Note: the PDK is modified. The flow below ran on IHP SG13G2 with a modified .lib file, in which the cells' delays, pin capacitances and power were randomly rescaled. The results are therefore not those of the original IHP SG13G2. The other PDK files (.lef, .gds, wire RC) are unchanged.

[src/rtl/corr_mac_sequencer.sv]
// Time-shared TAPS-tap correlator: one DWxDW multiplier and one accumulator,
// sequenced IDLE -> MAC (TAPS cycles) -> OUT for every accepted sample.
module corr_mac_sequencer #(
    parameter int TAPS = 10,
    parameter int DW   = 4,
    parameter int ACCW = 12
) (
    input  logic            clock,
    input  logic            reset,
    input  logic            coef_we,
    input  logic [3:0]      coef_addr,
    input  logic [DW-1:0]   coef_data,
    input  logic            in_valid,
    input  logic [DW-1:0]   in_data,
    output logic            in_ready,
    output logic            out_valid,
    output logic [ACCW-1:0] out_data,
    output logic            busy
);
    localparam int KW = $clog2(TAPS);

    typedef enum logic [1:0] {IDLE, MAC, OUT} state_t;

    state_t                  state, state_nx;
    logic [TAPS-1:0][DW-1:0] s_reg;
    logic [TAPS-1:0][DW-1:0] c_reg;
    logic [ACCW-1:0]         acc;
    logic [ACCW-1:0]         acc_nx;
    logic [KW-1:0]           k;
    logic [2*DW-1:0]         prod;
    logic                    accept;
    logic                    coef_ok;
    logic                    last_tap;

    // Handshake and status come from the state register only (reset gates in_ready).
    assign in_ready  = (state == IDLE) && !reset;
    assign out_valid = (state == OUT);
    assign busy      = (state != IDLE);

    assign accept   = in_valid && in_ready;
    assign coef_ok  = coef_we && (state == IDLE) && (32'(coef_addr) < TAPS);
    assign last_tap = (k == KW'(TAPS - 1));

    assign prod   = {{DW{1'b0}}, s_reg[k]} * {{DW{1'b0}}, c_reg[k]};
    assign acc_nx = acc + {{(ACCW - 2*DW){1'b0}}, prod};

    always_ff @(posedge clock) begin
        if (reset) state <= IDLE;
        else       state <= state_nx;
    end

    always_comb begin
        state_nx = state;
        case (state)
            IDLE:    if (accept)   state_nx = MAC;
            MAC:     if (last_tap) state_nx = OUT;
            OUT:     state_nx = IDLE;
            default: state_nx = IDLE;
        endcase
    end

    always_ff @(posedge clock) begin
        if (reset) begin
            s_reg    <= '0;
            c_reg    <= '0;
            acc      <= '0;
            k        <= '0;
            out_data <= '0;
        end else begin
            // A write in the accepting cycle lands before the first MAC read.
            if (coef_ok) c_reg[coef_addr[KW-1:0]] <= coef_data;
            case (state)
                IDLE: if (accept) begin
                    s_reg <= {s_reg[TAPS-2:0], in_data};
                    acc   <= '0;
                    k     <= '0;
                end
                MAC: begin
                    acc <= acc_nx;
                    k   <= k + 1'b1;
                    if (last_tap) out_data <= acc_nx;
                end
                default: ;
            endcase
        end
    end
endmodule

[config.mk]
export PLATFORM = ihp-sg13g2
export DESIGN_NAME = corr_mac_sequencer
export DESIGN_NICKNAME = d
export VERILOG_FILES = /design/src/rtl/corr_mac_sequencer.sv
export SDC_FILE = /design/constraint.sdc
export NUM_CORES = 1
export LEC_CHECK = 0
export BUFFER_PORTS_ARGS = -buffer_cell sg13g2_buf_4
export CAP_MARGIN = 25
export CELL_PAD_IN_SITES_DETAIL_PLACEMENT = 1
export CELL_PAD_IN_SITES_GLOBAL_PLACEMENT = 1
export CORE_AREA = 18 18 173 176
export DETAILED_ROUTE_END_ITERATION = 8
export DIE_AREA = 0 0 191 194
export LIB_FILES = /design/modified/sg13g2_stdcell_typ_1p20V_25C.lib
export PLACE_DENSITY_LB_ADDON = 0.1
export SETUP_SLACK_MARGIN = 0.1
export SYNTH_ARGS = -nofsm -noshare
export SYNTH_HDL_FRONTEND = slang
export SYNTH_SLANG_ARGS = --single-unit
[constraint.sdc]
create_clock -name clock -period 7.8 [get_ports clock]
set_input_delay 0.78 -clock clock [delete_from_list [all_inputs] [get_ports clock]]
set_output_delay 0.78 -clock clock [all_outputs]
set_load 0.005 [all_outputs]
[ihp-sg13g2_excerpts/config.mk]
# From ihp-sg13g2/config.mk (excerpt)
# The design's config.mk overrides what is set with ?=.
export DONT_USE_CELLS += \
sg13g2_lgcp_1 \
sg13g2_sighold \
sg13g2_slgcp_1 \
sg13g2_dfrbp_2
export IO_PLACER_V ?= Metal2
export IO_PLACER_H ?= Metal3
export MIN_ROUTING_LAYER    ?= Metal2
export MAX_ROUTING_LAYER    ?= Metal5
[ihp-sg13g2_excerpts/tech.lef]
# From ihp-sg13g2/lef/sg13g2_tech.lef (excerpt)
LAYER Metal2
  TYPE ROUTING ;
  DIRECTION VERTICAL ;
  PITCH 0.48 ;
  WIDTH 0.20 ;
END Metal2
LAYER Metal3
  TYPE ROUTING ;
  DIRECTION HORIZONTAL ;
  PITCH 0.42 ;
  WIDTH 0.20 ;
END Metal3
LAYER Metal4
  TYPE ROUTING ;
  DIRECTION VERTICAL ;
  PITCH 0.48 ;
  WIDTH 0.20 ;
END Metal4
LAYER Metal5
  TYPE ROUTING ;
  DIRECTION HORIZONTAL ;
  PITCH 0.42 ;
  WIDTH 0.20 ;
END Metal5
# From ihp-sg13g2/lef/sg13g2_stdcell.lef (excerpt)
SITE CoreSite
  CLASS CORE ;
  SIZE 0.48 BY 3.78 ;
END CoreSite
[ihp-sg13g2_excerpts/setRC.tcl]
# From ihp-sg13g2/setRC.tcl (excerpt)
# Resistance in kohm and capacitance in pF, per um of wire. Final timing uses extracted values instead.
set_layer_rc -layer Metal2 -resistance 2.53519E-03 -capacitance 1.69121E-04
set_layer_rc -layer Metal3 -resistance 1.54329E-03 -capacitance 1.82832E-04
set_layer_rc -layer Metal4 -resistance 6.31424E-04 -capacitance 1.66454E-04
set_layer_rc -layer Metal5 -resistance 6.84051E-04 -capacitance 8.57431E-05
set_wire_rc -signal -resistance 2.07259E-03 -capacitance 1.73072E-04
set_wire_rc -clock -resistance 2.48603E-03 -capacitance 1.44812E-04
[ihp-sg13g2_excerpts/modified/cells.lib]
/* modified .lib: these are not the original PDK's values */
/* Excerpt of the modified library that the flow read. It holds, for a selection of cell families,
   the type with the most instances after synthesis (run 1). It also covers part of the worst setup
   path after layout (run 1). Some of that path's arcs have their delay table, with only the index
   points near the path's slews and loads. Where several tables fit an arc's edges, the slowest sets
   its delay; tables that set no delay on this path are left out. The other tables are samples, cut
   to their first index points. Other cells, attributes and tables are omitted. */
/* /design/modified/sg13g2_stdcell_typ_1p20V_25C.lib (modified) */
library (sg13g2_stdcell_typ_1p20V_25C) {
  delay_model : table_lookup;
  capacitive_load_unit (1,pf);
  leakage_power_unit : "1pW";
  time_unit : "1ns";
  voltage_unit : "1V";
  nom_voltage : 1.2;
  power_lut_template (POWER_7x7ds1) {
    variable_1 : input_transition_time;
    variable_2 : total_output_net_capacitance;
  }
  lu_table_template (TIMING_DELAY_7x7ds1) {
    variable_1 : input_net_transition;
    variable_2 : total_output_net_capacitance;
  }
  power_lut_template (passive_POWER_7x1ds1) {
    variable_1 : input_transition_time;
  }
  cell (sg13g2_a21oi_1) {
    area : 9.072;
    cell_leakage_power : 146.531;
    pin (Y) {
      direction : "output";
      function : "!((A1*A2)+B1)";
    }
    pin (A1) {
      direction : "input";
      capacitance : 0.00310434;
    }
    pin (A2) {
      direction : "input";
      capacitance : 0.00314097;
    }
    pin (B1) {
      direction : "input";
      capacitance : 0.00296464;
    }
  }
  cell (sg13g2_a221oi_1) {
    area : 14.5152;
    pin (Y) {
      direction : "output";
      function : "!((A1*A2)+(B1*B2)+C1)";
      timing () {
        related_pin : "B1";
        timing_sense : negative_unate;
        timing_type : combinational;
        when : "(A1 * !A2 * B2 * !C1)";
        cell_rise (TIMING_DELAY_7x7ds1) {
          index_1 ("0.0186, 0.0966, 0.174");
          index_2 ("0.001, 0.0234, 0.039");
          values ( \
            "0.0849377, 0.263646, 0.38607", \
            "0.108673, 0.290096, 0.413051", \
            "0.126012, 0.313206, 0.43647" \
          );
        }
      }
    }
    pin (A1) {
      direction : "input";
      capacitance : 0.00305555;
    }
    pin (A2) {
      direction : "input";
      capacitance : 0.00309254;
    }
    pin (B1) {
      direction : "input";
      capacitance : 0.00301227;
    }
    pin (B2) {
      direction : "input";
      capacitance : 0.00311121;
    }
    pin (C1) {
      direction : "input";
      capacitance : 0.00294158;
    }
  }
  cell (sg13g2_and2_1) {
    area : 9.072;
    cell_leakage_power : 183.021;
    pin (X) {
      direction : "output";
      function : "(A*B)";
      timing () {
        related_pin : "A";
        timing_sense : positive_unate;
        timing_type : combinational;
        cell_rise (TIMING_DELAY_7x7ds1) {
          index_1 ("0.0186, 0.0966, 0.174");
          index_2 ("0.001, 0.0234");
          values ( \
            "0.0404415, 0.0824", \
            "0.0600772, 0.102629", \
            "0.0729627, 0.116019" \
          );
        }
      }
    }
    pin (A) {
      direction : "input";
      capacitance : 0.00330533;
    }
    pin (B) {
      direction : "input";
      capacitance : 0.00329696;
    }
  }
  cell (sg13g2_buf_1) {
    area : 7.2576;
    cell_leakage_power : 143.412;
    pin (X) {
      direction : "output";
      function : "A";
      timing () {
        related_pin : "A";
        timing_sense : positive_unate;
        timing_type : combinational;
        cell_rise (TIMING_DELAY_7x7ds1) {
          index_1 ("0.0186, 0.0966, 0.174, 0.3294");
          index_2 ("0.0234, 0.039, 0.0648, 0.108");
          values ( \
            "0.133765, 0.184314, 0.26775, 0.407124", \
            "0.173104, 0.223735, 0.30704, 0.446628", \
            "0.198104, 0.248638, 0.332084, 0.471484", \
            "0.235137, 0.285576, 0.368645, 0.507882" \
          );
        }
      }
    }
    pin (A) {
      direction : "input";
      capacitance : 0.00215022;
    }
  }
  cell (sg13g2_dfrbpq_1) {
    area : 48.9888;
    cell_leakage_power : 597.304;
    pin (Q) {
      direction : "output";
      function : "IQ";
      timing () {
        related_pin : "CLK";
        timing_sense : non_unate;
        timing_type : rising_edge;
        cell_rise (TIMING_DELAY_7x7ds1) {
          index_1 ("0.0186, 0.0966");
          index_2 ("0.039, 0.0648, 0.108");
          values ( \
            "0.174816, 0.22225, 0.301147", \
            "0.200068, 0.247266, 0.326216" \
          );
        }
      }
    }
    pin (CLK) {
      direction : "input";
      capacitance : 0.00254811;
      internal_power () {
        rise_power (passive_POWER_7x1ds1) {
          index_1 ("0.0186, 0.0966");
          values ( \
            "0.0102735, 0.00991427" \
          );
        }
      }
    }
    pin (D) {
      direction : "input";
      capacitance : 0.00130605;
    }
    pin (RESET_B) {
      direction : "input";
      capacitance : 0.00467973;
    }
    ff (IQ,IQN) {
      clear : "RESET_B'";
      clocked_on : "CLK";
      next_state : "D";
    }
  }
  cell (sg13g2_inv_1) {
    area : 5.4432;
    cell_leakage_power : 55.4428;
    pin (Y) {
      direction : "output";
      function : "!(A)";
      timing () {
        related_pin : "A";
        timing_sense : negative_unate;
        timing_type : combinational;
        cell_rise (TIMING_DELAY_7x7ds1) {
          index_1 ("0.0186, 0.0966, 0.174");
          index_2 ("0.001, 0.0234");
          values ( \
            "0.013984, 0.0577299", \
            "0.0270867, 0.0866177", \
            "0.0336323, 0.1095" \
          );
        }
      }
    }
    pin (A) {
      direction : "input";
      capacitance : 0.00364166;
    }
  }
  cell (sg13g2_mux2_1) {
    area : 18.144;
    cell_leakage_power : 300.534;
    pin (X) {
      direction : "output";
      function : "(!S*A0)+(S*A1)";
      timing () {
        related_pin : "A0";
        timing_sense : positive_unate;
        timing_type : combinational;
        cell_rise (TIMING_DELAY_7x7ds1) {
          index_1 ("0.0186, 0.0966");
          index_2 ("0.001, 0.0234");
          values ( \
            "0.0707639, 0.134018", \
            "0.102573, 0.166126" \
          );
        }
      }
      internal_power () {
        related_pin : "S";
        rise_power (POWER_7x7ds1) {
          index_1 ("0.0186, 0.0966");
          index_2 ("0.001, 0.0234, 0.039");
          values ( \
            "0.0114367, 0.0119163, 0.0119509", \
            "0.0113216, 0.0117769, 0.0118505" \
          );
        }
      }
    }
    pin (A0) {
      direction : "input";
      capacitance : 0.00325324;
    }
    pin (A1) {
      direction : "input";
      capacitance : 0.00337499;
    }
    pin (S) {
      direction : "input";
      capacitance : 0.00590886;
    }
  }
  cell (sg13g2_nand2_1) {
    area : 7.2576;
    cell_leakage_power : 67.4338;
    pin (Y) {
      direction : "output";
      function : "!(A*B)";
      internal_power () {
        related_pin : "B";
        rise_power (POWER_7x7ds1) {
          index_1 ("0.0186, 0.0966, 0.174");
          index_2 ("0.001, 0.0234");
          values ( \
            "0.00243605, 0.0026203", \
            "0.00224554, 0.0024503", \
            "0.00239083, 0.00237329" \
          );
        }
      }
    }
    pin (A) {
      direction : "input";
      capacitance : 0.00308795;
    }
    pin (B) {
      direction : "input";
      capacitance : 0.00318659;
    }
  }
  cell (sg13g2_nand3b_1) {
    area : 12.7008;
    pin (Y) {
      direction : "output";
      function : "!(!A_N*B*C)";
      timing () {
        related_pin : "B";
        timing_sense : negative_unate;
        timing_type : combinational;
        cell_fall (TIMING_DELAY_7x7ds1) {
          index_1 ("0.0186, 0.0966, 0.174");
          index_2 ("0.001, 0.0234");
          values ( \
            "0.0657909, 0.225131", \
            "0.0948026, 0.264349", \
            "0.114679, 0.300737" \
          );
        }
      }
    }
    pin (A_N) {
      direction : "input";
      capacitance : 0.00237814;
    }
    pin (B) {
      direction : "input";
      capacitance : 0.00318121;
    }
    pin (C) {
      direction : "input";
      capacitance : 0.00319913;
    }
  }
  cell (sg13g2_nor2_1) {
    area : 7.2576;
    cell_leakage_power : 111.947;
    pin (Y) {
      direction : "output";
      function : "!(A+B)";
    }
    pin (A) {
      direction : "input";
      capacitance : 0.00282783;
    }
    pin (B) {
      direction : "input";
      capacitance : 0.00271473;
    }
  }
  cell (sg13g2_nor2b_2) {
    area : 12.7008;
    pin (Y) {
      direction : "output";
      function : "!(A+!B_N)";
      timing () {
        related_pin : "A";
        timing_sense : negative_unate;
        timing_type : combinational;
        cell_fall (TIMING_DELAY_7x7ds1) {
          index_1 ("0.3294, 0.6408");
          index_2 ("0.001, 0.0468");
          values ( \
            "0.0674383, 0.228081", \
            "0.0849466, 0.311525" \
          );
        }
      }
    }
    pin (A) {
      direction : "input";
      capacitance : 0.00527463;
    }
    pin (B_N) {
      direction : "input";
      capacitance : 0.00249284;
    }
  }
  cell (sg13g2_o21ai_1) {
    area : 9.072;
    cell_leakage_power : 113.976;
    pin (Y) {
      direction : "output";
      function : "!((A1+A2)*B1)";
      timing () {
        related_pin : "A2";
        timing_sense : negative_unate;
        timing_type : combinational;
        cell_rise (TIMING_DELAY_7x7ds1) {
          index_1 ("0.0186, 0.0966");
          index_2 ("0.001, 0.0234, 0.039");
          values ( \
            "0.0690109, 0.25531, 0.382008", \
            "0.103719, 0.297351, 0.424465" \
          );
        }
      }
    }
    pin (A1) {
      direction : "input";
      capacitance : 0.0043493;
    }
    pin (A2) {
      direction : "input";
      capacitance : 0.00430937;
    }
    pin (B1) {
      direction : "input";
      capacitance : 0.00414042;
    }
  }
  cell (sg13g2_or2_1) {
    area : 9.072;
    cell_leakage_power : 117.193;
    pin (X) {
      direction : "output";
      function : "(A+B)";
      timing () {
        related_pin : "A";
        timing_sense : positive_unate;
        timing_type : combinational;
        cell_rise (TIMING_DELAY_7x7ds1) {
          index_1 ("0.0186, 0.0966, 0.174");
          index_2 ("0.001, 0.0234, 0.039");
          values ( \
            "0.0383294, 0.0831919, 0.112726", \
            "0.0636007, 0.108819, 0.13839", \
            "0.079898, 0.125708, 0.15525" \
          );
        }
      }
    }
    pin (A) {
      direction : "input";
      capacitance : 0.00306125;
    }
    pin (B) {
      direction : "input";
      capacitance : 0.00284843;
    }
  }
  cell (sg13g2_tiehi) {
    area : 7.2576;
    cell_leakage_power : 83.0345;
    pin (L_HI) {
      direction : "output";
      function : "1";
    }
  }
  cell (sg13g2_xnor2_1) {
    area : 14.5152;
    cell_leakage_power : 259.04;
    pin (Y) {
      direction : "output";
      function : "!(A^B)";
      timing () {
        related_pin : "A";
        timing_sense : non_unate;
        timing_type : combinational;
        cell_rise (TIMING_DELAY_7x7ds1) {
          index_1 ("0.0186, 0.0966");
          index_2 ("0.001, 0.0234, 0.039");
          values ( \
            "0.0462367, 0.158453, 0.234895", \
            "0.0696471, 0.185796, 0.262547" \
          );
        }
      }
    }
    pin (A) {
      direction : "input";
      capacitance : 0.00556557;
    }
    pin (B) {
      direction : "input";
      capacitance : 0.00503743;
    }
  }
}
# results with the modified .lib
# The excerpt's cells in the synthesized netlist (run 1)
# synth_cells_by_type
cell,n,area_um2
nand2_1,138,1001.5
dfrbpq_1,110,5388.8
o21ai_1,69,626.0
buf_1,51,370.1
and2_1,49,444.5
mux2_1,46,834.6
nor2_1,42,304.8
a21oi_1,33,299.4
inv_1,20,108.9
xnor2_1,19,275.8
a221oi_1,13,188.7
or2_1,11,99.8
nand3b_1,2,25.4
nor2b_2,2,25.4
tiehi,1,7.3
other types (23),204,2668.0
total,810,12669.0

# Cell delays on the worst setup path of the routed design (run 1)
# Extracted parasitics: loads include the wires, and delays are computed at the effective capacitance, not at the whole load.
# layout_launch
path_kind,reg2reg
launch_clock_arrival_ns,0.3506
# layout_arcs
cell,pins,edges,input_wire_delay_ns,input_transition_ns,fanout,load_pF,arc_delay_ns,out_arrival_ns
dfrbpq_1,CLK->Q,rise->rise,0.0000,0.0378,7,0.0532,0.2062,0.5568
buf_1,A->X,rise->rise,0.0007,0.1453,7,0.0627,0.3149,0.8724
buf_1,A->X,rise->rise,0.0020,0.3009,8,0.0508,0.3164,1.1908
nor2_2,A->Y,rise->fall,0.0006,0.2462,7,0.0343,0.1747,1.3661
nand3_1,A->Y,fall->rise,0.0007,0.1191,1,0.0042,0.0768,1.4436
nand4_1,D->Y,rise->fall,0.0000,0.0585,7,0.0335,0.4153,1.8590
nand2_1,B->Y,fall->rise,0.0005,0.4508,6,0.0330,0.3466,2.2060
nand2_1,A->Y,rise->fall,0.0003,0.2682,2,0.0080,0.1472,2.3536
a22oi_1,A1->Y,fall->rise,0.0001,0.1111,3,0.0175,0.1667,2.5204
nand3b_1,B->Y,rise->fall,0.0003,0.1587,2,0.0079,0.1673,2.6880
a221oi_1,B1->Y,fall->rise,0.0000,0.1193,5,0.0261,0.3180,3.0060
nor2b_2,A->Y,rise->fall,0.0006,0.3365,1,0.0068,0.0884,3.0950
a221oi_1,A2->Y,fall->rise,0.0001,0.0698,3,0.0152,0.2364,3.3315
nand2_2,A->Y,rise->fall,0.0001,0.2282,5,0.0269,0.1824,3.5139
a21oi_2,A1->Y,fall->rise,0.0005,0.1470,3,0.0176,0.1167,3.6311
o21ai_1,A1->Y,rise->fall,0.0002,0.0934,7,0.0362,0.2695,3.9008
buf_1,A->X,fall->fall,0.0006,0.2624,6,0.0300,0.2270,4.1284
a21o_1,A2->X,fall->fall,0.0003,0.1168,1,0.0054,0.1337,4.2624
o21ai_1,A2->Y,fall->rise,0.0000,0.0317,1,0.0025,0.0877,4.3501
# layout_path_end
t_arrival_ns,4.3501
required_ns,8.0626
path_slack_ns,3.7125

# results with the modified .lib
==> results of run 1 <==
-- cells by family after synthesis --
group,Yosys count,synth area share
compound gates,159,0.129
xor+xnor,25,0.0286
buf+inv,96,0.0707
flops,110,0.425
mux,59,0.104
other cells,1,0.000573
simple gates,360,0.243
-- per-stage QoR --
step	power (mW)	instance area, µm²	instances	hold slack, ns	util
4_1_cts	1.25	14300	945	0.231	0.595
2_1_floorplan	0.806	13500	919	0.208	-
6_report	1.24	14300	945	0.229	0.595
3_5_place_dp	0.822	13500	926	0.224	0.563
5_1_grt	1.28	14300	945	0.247	0.595
3_3_place_gp	0.820	13500	926	0.215	0.563
-- area by class of cell --
type / instances / share of cell area
clock buffer: 19 / 0.0538
inverter: 20 / 0.00763
multi-input combinational: 603 / 0.447
sequential: 110 / 0.378
tie: 110 / 0.0560
timing repair buffer: 83 / 0.0575
-- synthesized netlist by cell type, drive strengths merged, types with 8 or more instances --
cell type  count  area [µm²]
nand2        147        1100
dfrbpq       110        5390
buf           76         787
o21ai         69         626
and2          49         445
mux2          47         855
nor2          44         327
nand3         37         336
a21oi         34         314
a22oi         25         271
inv           20         109
nand2b        19         172
xnor2         19         276
a21o          18         229
nor3          14         142
a221oi        13         189
mux4          12         457
or2           11        99.8
nand4         10         109
nor2b          8        79.8
-- worst paths after layout --
path	from	end
max reg2reg	k[1]$_SDFFE_PP0P_	out_data[8]$_SDFFE_PP0P_
min	out_data[0]$_SDFFE_PP0P_	out_data[0]$_SDFFE_PP0P_
max	k[1]$_SDFFE_PP0P_	out_data[8]$_SDFFE_PP0P_
min reg2reg	out_data[0]$_SDFFE_PP0P_	out_data[0]$_SDFFE_PP0P_
-- per-layer routing --
metal   up-vias  track usage
Metal5        -            0
Metal2     2731        0.262
Metal4        4      0.00283
Metal3      147        0.130
Metal1     3031            -
-- power groups by stage --
stage / combinational (mW) / clock, mW / sequential [mW]
after detailed placement: 0.0933 / 0 / 0.729
after global routing: 0.104 / 0.455 / 0.721
after floorplan: 0.0793 / 0 / 0.727
after CTS: 0.0938 / 0.434 / 0.721
after global placement: 0.0907 / 0 / 0.729
final: 0.0953 / 0.427 / 0.721
-- worst register-to-register path, stage delays in order, from the launching register on --
cell and delay, ns:
dfrbpq_1 0.21, buf_1 0.32, buf_1 0.32, nor2_2 0.18
nand3_1 0.08, nand4_1 0.42, nand2_1 0.35, nand2_1 0.15
a22oi_1 0.17, nand3b_1 0.17, a221oi_1 0.32, nor2b_2 0.09
a221oi_1 0.24, nand2_2 0.18, a21oi_2 0.12, o21ai_1 0.27
buf_1 0.23, a21o_1 0.13, o21ai_1 0.09
-- cells in the final DEF (no fill, tap or decap), types with 2 or more instances in the layout --
cell type | Yosys | layout
nand2_1 | 138 | 138
dfrbpq_1 | 110 | 110
tiehi | 1 | 110
o21ai_1 | 69 | 69
buf_1 | 51 | 53
and2_1 | 49 | 49
mux2_1 | 46 | 46
nor2_1 | 42 | 42
nand3_1 | 37 | 37
a21oi_1 | 33 | 33
buf_4 | 11 | 30
a22oi_1 | 25 | 25
inv_1 | 20 | 20
nand2b_1 | 19 | 19
xnor2_1 | 19 | 19
a21o_1 | 18 | 18
buf_16 | 2 | 16
a221oi_1 | 13 | 13
nor3_1 | 12 | 12
mux4_1 | 12 | 12
or2_1 | 11 | 11
nand4_1 | 10 | 10
nand2_2 | 9 | 9
nor2b_1 | 6 | 6
and3_1 | 6 | 6
xor2_1 | 6 | 6
nor4_1 | 5 | 5
or3_1 | 4 | 4
or4_1 | 2 | 2
nor2_2 | 2 | 2
nor2b_2 | 2 | 2
nand3b_1 | 2 | 2
and4_1 | 2 | 2
nor3_2 | 2 | 2
buf_2 | 8 | 2
==> flow_metrics.env, run 1 <==
export IMPL_timing_max_cap_violations=0
export IMPL_synth_seq_cells=110
export IMPL_peakVddDrop_v=0.00300
export IMPL_dr_wl_metal4_um=944
export IMPL_p_comb_frac=0.077
export IMPL_seqCellArea_um2=5390
export IMPL_worst_setup_path_end_kind="flop"
export IMPL_grt_pass1_wl_um=40500
export IMPL_dp_hpwl_um=19900
export IMPL_cts_buffers=17
export IMPL_port_buffer_count=30
export IMPL_p_int_mw=1.03
export IMPL_grt_max_degree=17
export IMPL_grt_pass1_vias=6143
export IMPL_syn_to_final_growth_pct=12.6
export IMPL_violations="fanout limit"
export IMPL_clkSinkCount=110
export IMPL_drv_fanout=1
export IMPL_post_route_drc_count=0
export IMPL_crit_fanout=8
export IMPL_nets=961
export IMPL_whs_path_depth=2
export IMPL_initial_utilization=0.529
export IMPL_path_depth=18
export IMPL_tap_cells=0
export IMPL_dp_slack_ns=3.82
export IMPL_drive_above_1_share=0.0698
export IMPL_post_route_period_util=0.524
export IMPL_critPathLaunchType="flop"
export IMPL_worst_pin_slew_ns=0.695
export IMPL_die_x_um=191
export IMPL_nFillCells=1615
export IMPL_overflow=0
export IMPL_clock_latency_ns=0.35
export IMPL_p_switching_uw=212
export IMPL_fin_crit_ns=4.09
export IMPL_antenna_cells=0
export IMPL_post_drt_wl_per_cell_um=26.8
export IMPL_metal3_length_um=9810
export IMPL_holdBufCountCts=0
export IMPL_setup_slack_ns=3.71
export IMPL_power_frac_seq=0.580
export IMPL_cts_buffer_depth=2
export IMPL_ys_warn_count=1
export IMPL_critical_path_arrival_ns=4.35
export IMPL_dr_first_iter_drc_count=312
export IMPL_synth_distinct_cells=38
export IMPL_wirelength_um=25400
export IMPL_min_path_type="flop to flop"
export IMPL_crit_type="flop to flop"
export IMPL_power_density_nw_per_um2=87.2
export IMPL_max_freq_ghz=0.245
export IMPL_synth_area_um2=12700
export IMPL_die_area_um2=37100
export IMPL_timing_critical_path_mode_cell="buf_1"
export IMPL_vias_per_cell=6.26
export IMPL_synth_yosys_seq_area_share=0.425
export IMPL_slew_violations=0
export IMPL_core_um2=24000
export IMPL_cts_tree="built"
export IMPL_netlist_instances=810
export IMPL_antenna_found_initial=0
export IMPL_path_buf_inv=3
export IMPL_skew_ns=0.00363
export IMPL_finalSetupTns_ns=0
export IMPL_rrSetupSlack_ns=3.71
export IMPL_finalHoldViolations=0
export IMPL_ant_nets=0
export IMPL_worstPathRequired_ns=8.06
export IMPL_path_clk_slew_ns=0.04
export IMPL_grt_setup_unrepaired="false"
export IMPL_setup_viol=0
export IMPL_slowest_stage="nand4_1"
export IMPL_cts_resized=0
export IMPL_die_h_um=194
export IMPL_cpPeakStageDelay_ns=0.42
export IMPL_cts_root_buf="buf_8"
export IMPL_crit_family="simple AND/OR/NAND/NOR gates"
export IMPL_metal2Wirelength_um=14600
export IMPL_rows=41
export IMPL_crit_chain="buf_1 > buf_1 > nor2_2 > nand3_1 > nand4_1 > nand2_1 > nand2_1 > a22oi_1 > nand3b_1 > a221oi_1 > nor2b_2 > a221oi_1 > nand2_2 > a21oi_2 > o21ai_1 > buf_1 > a21o_1 > o21ai_1"
export IMPL_highest_layer="Metal5"
export IMPL_synthFlopType="dfrbpq_1"
export IMPL_p_leak_nw=789
export IMPL_multiInputGateArea_um2=6380
export IMPL_status="complete, but fails checks"
export IMPL_htree_levels=4
export IMPL_vias=5913
export IMPL_timing_slew_headroom=0.723
export IMPL_place_congestion=0.496
export IMPL_cts_setup_buffers=0
export IMPL_r2r_cells=18
export IMPL_grtUsageTotal=0.0945
export IMPL_postSynthAreaPerCell_um2=15.6
export IMPL_netSwitchingFraction=0.170
export IMPL_pin_count=31
export IMPL_drt_pass1_iterations=5
export IMPL_clkPwrFrac=0.343
Power figures use the tool's default switching activity.
==> run 2, diff against run 1 <==
--- a/config.mk
+++ b/config.mk
@@ -9,9 +9,9 @@
 export CAP_MARGIN = 25
 export CELL_PAD_IN_SITES_DETAIL_PLACEMENT = 1
 export CELL_PAD_IN_SITES_GLOBAL_PLACEMENT = 1
-export CORE_AREA = 18 18 173 176
+export CORE_AREA = 18 18 187 190
 export DETAILED_ROUTE_END_ITERATION = 8
-export DIE_AREA = 0 0 191 194
+export DIE_AREA = 0 0 205 208
 export LIB_FILES = /design/modified/sg13g2_stdcell_typ_1p20V_25C.lib
 export PLACE_DENSITY_LB_ADDON = 0.1
 export SETUP_SLACK_MARGIN = 0.1
==> constraint.sdc (replaced) <==
create_clock -name clock -period 3.6 [get_ports clock]
set_input_delay 0.36 -clock clock [delete_from_list [all_inputs] [get_ports clock]]
set_output_delay 0.36 -clock clock [all_outputs]
set_load 0.005 [all_outputs]
# results with the modified .lib
==> flow_metrics.env, run 2 (synthesis gave the netlist of run 1 again) <==
export IMPL_peakVddDrop_v=0.0112
export IMPL_cts_buffers=17
export IMPL_timing_max_cap_violations=0
export IMPL_post_drt_wl_per_cell_um=25.9
export IMPL_path_clk_slew_ns=0.04
export IMPL_htree_levels=4
export IMPL_max_freq_ghz=0.310
export IMPL_fin_crit_ns=3.23
export IMPL_worst_pin_slew_ns=0.709
export IMPL_nets=979
export IMPL_core_um2=28700
export IMPL_setup_viol=0
export IMPL_layout_common_cells="nand2_1 (138), dfrbpq_1 (110), tiehi (110)"
export IMPL_vias=5871
export IMPL_violations="fanout limit"
export IMPL_vias_per_cell=6.10
export IMPL_multiInputGateArea_um2=6390
export IMPL_worst_setup_path_end_kind="flop"
export IMPL_power_frac_seq=0.582
export IMPL_initial_utilization=0.442
export IMPL_cts_root_buf="buf_8"
export IMPL_netSwitchingFraction=0.168
export IMPL_drive_above_1_share=0.0789
export IMPL_antenna_cells=0
export IMPL_crit_fanout=8
export IMPL_dr_first_iter_drc_count=286
export IMPL_cts_tree="built"
export IMPL_drv_fanout=1
export IMPL_overflow=0
export IMPL_p_switching_uw=451
export IMPL_critical_path_arrival_ns=3.48
export IMPL_skew_ns=0.00324
export IMPL_min_path_type="input port to flop"
export IMPL_syn_to_final_growth_pct=13.9
export IMPL_total_power_mw=2.69
export IMPL_die_h_um=208
export IMPL_final_common_cell="nand2_1"
export IMPL_dr_wl_metal4_um=565
export IMPL_post_route_drc_count=0
export IMPL_clkPwrFrac=0.341
export IMPL_wirelength_um=24900
export IMPL_worstPathRequired_ns=3.86
export IMPL_finalHoldViolations=0
export IMPL_status="complete, but fails checks"
export IMPL_port_buffer_count=30
export IMPL_tap_cells=0
export IMPL_nFillCells=1972
export IMPL_finalSetupTns_ns=0
export IMPL_die_x_um=205
export IMPL_crit_type="flop to flop"
export IMPL_timing_slew_headroom=0.717
export IMPL_critPathLaunchType="flop"
export IMPL_rows=45
export IMPL_power_density_nw_per_um2=186
export IMPL_antenna_found_initial=0
export IMPL_slew_violations=0
export IMPL_pin_count=31
export IMPL_place_congestion=0.471
export IMPL_clock_latency_ns=0.35
export IMPL_metal2Wirelength_um=14100
export IMPL_grtUsageTotal=0.0812
export IMPL_grt_pass1_vias=6214
export IMPL_grt_max_degree=17
export IMPL_die_area_um2=42600
export IMPL_p_int_mw=2.24
export IMPL_grt_pass1_wl_um=40300
export IMPL_drt_pass1_iterations=4
export IMPL_p_comb_frac=0.077
export IMPL_metal3_length_um=10300
export IMPL_grt_setup_unrepaired="false"
export IMPL_whs_ns=0.189
export IMPL_clkSinkCount=110
export IMPL_seqCellArea_um2=5390
export IMPL_post_route_period_util=0.896
export IMPL_ant_nets=0
export IMPL_cts_buffer_depth=2
export IMPL_dp_hpwl_um=19800
export IMPL_p_leak_nw=1200
[run 2: changes by cell type in the layout (fill, tap and decap cells not counted), sizes merged]
cell  before  now
buf      102  120
[run 2: critical path, stage by stage (launching register included)]
cell,delay [ns]
dfrbpq_1,0.23
buf_4,0.23
buf_1,0.18
mux4_1,0.23
a22oi_1,0.13
nand4_1,0.23
nor2b_1,0.15
o21ai_1,0.22
a221oi_1,0.14
nand3_1,0.16
nand2_2,0.11
a221oi_1,0.25
nand2_2,0.18
a21oi_2,0.11
o21ai_1,0.08
buf_2,0.13
buf_2,0.15
a21o_1,0.12
o21ai_1,0.10
[run 2: metrics by stage]
step / cells / instance area, µm² / util / setup WS [ns]
3_5_place_dp: 932 / 13600 / 0.473 / 0.244
5_1_grt: 963 / 14400 / 0.504 / 0.0543
4_1_cts: 951 / 14300 / 0.500 / 0.192
2_1_floorplan: 919 / 13500 / - / 1.00
3_3_place_gp: 932 / 13600 / 0.473 / 0.328
6_report: 963 / 14400 / 0.504 / 0.375
[run 2: power by group through the flow]
stage	registers, mW	clock network [mW]	logic (mW)
floorplan	1.57	0	0.172
global placement	1.58	0	0.201
detailed placement	1.58	0	0.203
CTS	1.56	0.945	0.204
global route	1.56	0.991	0.226
finish	1.56	0.918	0.207
[run 2: layout make-up]
type,count,share of cell area
repair buffers,101,0.0676
inverters,20,0.00754
flip-flops and latches,110,0.373
tie cells,110,0.0553
multi-input cells,603,0.443
clock buffers,19,0.0532
[run 2: worst paths after layout]
kind | startpoint | cells after the start | slack, ns | endpoint
worst max register to register | k[0]$_SDFFE_PP0P_ | 18 | 0.37 | out_data[8]$_SDFFE_PP0P_
worst min register to register | out_data[5]$_SDFFE_PP0P_ | 2 | 0.22 | out_data[5]$_SDFFE_PP0P_
worst max-delay path | k[0]$_SDFFE_PP0P_ | 18 | 0.37 | out_data[8]$_SDFFE_PP0P_
worst min-delay path | in_data[0] | 3 | 0.19 | s_reg[0]$_SDFFE_PP0P_
[run 2: per-layer routing]
metal | GRT usage | part of all wire | vias up
Metal5 | 0 | 0 | -
Metal4 | 0.000852 | 0.023 | 0
Metal3 | 0.121 | 0.41 | 94
Metal2 | 0.214 | 0.57 | 2711
Metal1 | - | - | 3066
[run 2: what timing repair did]
action | 4_1_cts | 5_1_grt
hold buffers | 0 | 0
endpoints found under the hold margin | 0 | 0
resized for setup | 0 | 3
setup endpoints to repair | 0 | 8
setup buffers | 0 | 12
==> run 3, diff against run 2 <==
--- a/config.mk
+++ b/config.mk
@@ -5,13 +5,14 @@
 export SDC_FILE = /design/constraint.sdc
 export NUM_CORES = 1
 export LEC_CHECK = 0
+export ABC_AREA = 1
 export BUFFER_PORTS_ARGS = -buffer_cell sg13g2_buf_4
 export CAP_MARGIN = 25
 export CELL_PAD_IN_SITES_DETAIL_PLACEMENT = 1
 export CELL_PAD_IN_SITES_GLOBAL_PLACEMENT = 1
-export CORE_AREA = 18 18 187 190
+export CORE_AREA = 18 18 178 181
 export DETAILED_ROUTE_END_ITERATION = 8
-export DIE_AREA = 0 0 205 208
+export DIE_AREA = 0 0 196 199
 export LIB_FILES = /design/modified/sg13g2_stdcell_typ_1p20V_25C.lib
 export PLACE_DENSITY_LB_ADDON = 0.1
 export SETUP_SLACK_MARGIN = 0.1
# results with the modified .lib
==> flow_metrics.env, run 3 <==
export IMPL_synth_distinct_cells=31
export IMPL_tap_cells=0
export IMPL_critPathLaunchType="flop"
export IMPL_port_buffer_count=30
export IMPL_place_congestion=0.476
export IMPL_synth_top_area_share=0.485
export IMPL_grt_max_degree=17
export IMPL_power_frac_seq=0.576
export IMPL_cts_root_buf="buf_8"
export IMPL_finalSetupTns_ns=0
export IMPL_crit_fanout=8
export IMPL_timing_slew_headroom=0.720
export IMPL_syn_to_final_growth_pct=16.5
export IMPL_post_route_period_util=0.840
export IMPL_crit_type="flop to flop"
export IMPL_status="complete, but fails checks"
export IMPL_r2r_cells=26
export IMPL_overflow=0
export IMPL_final_common_cell="a21oi_1"
export IMPL_grt_setup_unrepaired="false"
export IMPL_holdBufCountCts=0
export IMPL_layout_common_cells="a21oi_1 (111), dfrbpq_1 (110), tiehi (110)"
export IMPL_synthTopCellsByArea="dfrbpq_1 (48%), a21oi_1 (9.1%), o21ai_1 (7.8%)"
export IMPL_cts_tree="built"
export IMPL_dp_hpwl_um=17500
export IMPL_hp_start="coef_data[0]"
export IMPL_cts_buffers=17
export IMPL_postSynthAreaPerCell_um2=15.0
export IMPL_fin_crit_ns=3.02
export IMPL_critical_path_arrival_ns=3.30
export IMPL_synth_top_area_cell="dfrbpq_1"
export IMPL_clkPwrFrac=0.342
export IMPL_ant_nets=0
export IMPL_antenna_found_initial=0
export IMPL_synth_most_common_cell="a21oi_1"
export IMPL_metal3_length_um=8670
export IMPL_grt_pass1_vias=5450
export IMPL_dr_wl_metal4_um=586
export IMPL_drive_above_1_share=0.0928
export IMPL_clkSinkCount=110
export IMPL_dr_first_iter_drc_count=272
export IMPL_grt_pass1_wl_um=35500
export IMPL_total_power_mw=2.74
export IMPL_htree_levels=4
export IMPL_vias=5196
export IMPL_drv_fanout=1
export IMPL_rows=42
export IMPL_peakVddDrop_v=0.00489
export IMPL_p_leak_nw=1020
export IMPL_core_um2=25300
export IMPL_startpoint="k[0]$_SDFFE_PP0P_"
export IMPL_ys_warn_count=1
export IMPL_whs_ns=0.164
export IMPL_power_density_nw_per_um2=212
export IMPL_netSwitchingFraction=0.184
export IMPL_drt_pass1_iterations=4
export IMPL_finalHoldViolations=0
export IMPL_worst_pin_slew_ns=0.703
export IMPL_setup_viol=0
export IMPL_die_h_um=199
export IMPL_synth_commonest_cells="a21oi_1 (111), dfrbpq_1 (110), o21ai_1 (96), inv_1 (81), nor2_1 (62)"
export IMPL_metal2Wirelength_um=12800
export IMPL_cts_setup_buffers=0
export IMPL_die_area_um2=39000
export IMPL_worst_setup_path_end_kind="flop"
export IMPL_synthFlopType="dfrbpq_1"
export IMPL_synth_seq_cells=110
export IMPL_initial_utilization=0.439
export IMPL_r2r_start="k[0]$_SDFFE_PP0P_"
export IMPL_wirelength_um=22100
export IMPL_netlist_instances=742
export IMPL_p_switching_uw=505
export IMPL_pin_count=31
export IMPL_vias_per_cell=5.74
export IMPL_worstPathRequired_ns=3.88
export IMPL_post_route_drc_count=0
export IMPL_nets=921
export IMPL_p_int_mw=2.24
export IMPL_whs_path_depth=3
export IMPL_synth_yosys_seq_area_share=0.485
export IMPL_violations="fanout limit"
export IMPL_max_freq_ghz=0.331
export IMPL_slew_violations=0
export IMPL_clock_latency_ns=0.36
export IMPL_grtUsageTotal=0.0790
export IMPL_min_path_type="input port to flop"
export IMPL_skew_ns=0.0268
export IMPL_die_x_um=196
export IMPL_path_clk_slew_ns=0.04
export IMPL_timing_max_cap_violations=0
export IMPL_cts_buffer_depth=2
export IMPL_post_drt_wl_per_cell_um=24.4
export IMPL_p_comb_frac=0.082
export IMPL_antenna_cells=0
export IMPL_synth_area_um2=11100
export IMPL_cts_resized=0
run 3: cell type report:
| cell class | instances | area [µm²] |
|---|---|---|
| Clock buffer | 19 | 767 |
| Fill cell | 1777 | 12300 |
| Inverter | 84 | 470 |
| Multi-Input combinational cell | 498 | 4700 |
| Sequential cell | 110 | 5390 |
| Tie cell | 110 | 798 |
| Timing Repair Buffer | 84 | 829 |
run 3: critical path, cell delays in order (launching register included):
cell	delay (ns)
dfrbpq_1	0.19
buf_2	0.18
buf_1	0.17
buf_1	0.25
nand2_1	0.11
a21oi_1	0.08
nand2b_1	0.11
a21oi_2	0.10
nor2_2	0.11
xnor2_1	0.11
xnor2_1	0.11
nand2b_1	0.13
a21oi_1	0.10
xnor2_1	0.11
xnor2_1	0.11
xor2_1	0.12
nor2b_2	0.14
or2_2	0.07
a21oi_2	0.05
or2_1	0.09
a21oi_2	0.08
or2_2	0.08
inv_1	0.03
nor2_2	0.07
xnor2_1	0.10
nand2_1	0.07
a21oi_1	0.08
run 3: worst paths after layout:
| check | end | slack (ns) |
|---|---|---|
| setup reg to reg | acc[9]$_SDFFE_PP0P_ | 0.58 |
| setup / recovery | acc[9]$_SDFFE_PP0P_ | 0.58 |
| hold reg to reg | s_reg[23]$_SDFFE_PP0P_ | 0.23 |
| hold / removal | c_reg[36]$_SDFFE_PP0P_ | 0.16 |
run 3: kinds of logic after synthesis:
group | Yosys count | synth area share
compound gates | 236 | 0.203
xor+xnor | 34 | 0.0444
other cells | 1 | 0.000653
simple gates | 228 | 0.175
buf+inv | 133 | 0.0917
flops | 110 | 0.485
run 3: through the flow:
step | util | worst slack, ns | instance area [µm²] | instances
global route | 0.512 | 0.262 | 13000 | 905
CTS | 0.512 | 0.585 | 13000 | 905
floorplan | - | 1.36 | 11900 | 851
detailed placement | 0.482 | 0.593 | 12200 | 886
finish | 0.512 | 0.577 | 13000 | 905
global placement | 0.482 | 0.713 | 12200 | 886
run 3: power by group through the flow:
| stage | clock [mW] | sequential [mW] | combinational [mW] |
|---|---|---|---|
| global route | 1.01 | 1.58 | 0.252 |
| finish | 0.939 | 1.58 | 0.226 |
| global placement | 0 | 1.60 | 0.217 |
| CTS | 0.960 | 1.58 | 0.225 |
| detailed placement | 0 | 1.60 | 0.224 |
| floorplan | 0 | 1.59 | 0.183 |
run 3: routing by layer:
metal	GRT usage	vias to the layer above	share of wire
Metal2	0.218	2351	0.58
Metal3	0.111	77	0.39
Metal5	0	-	0.00014
Metal1	-	2766	-
Metal4	0	2	0.027
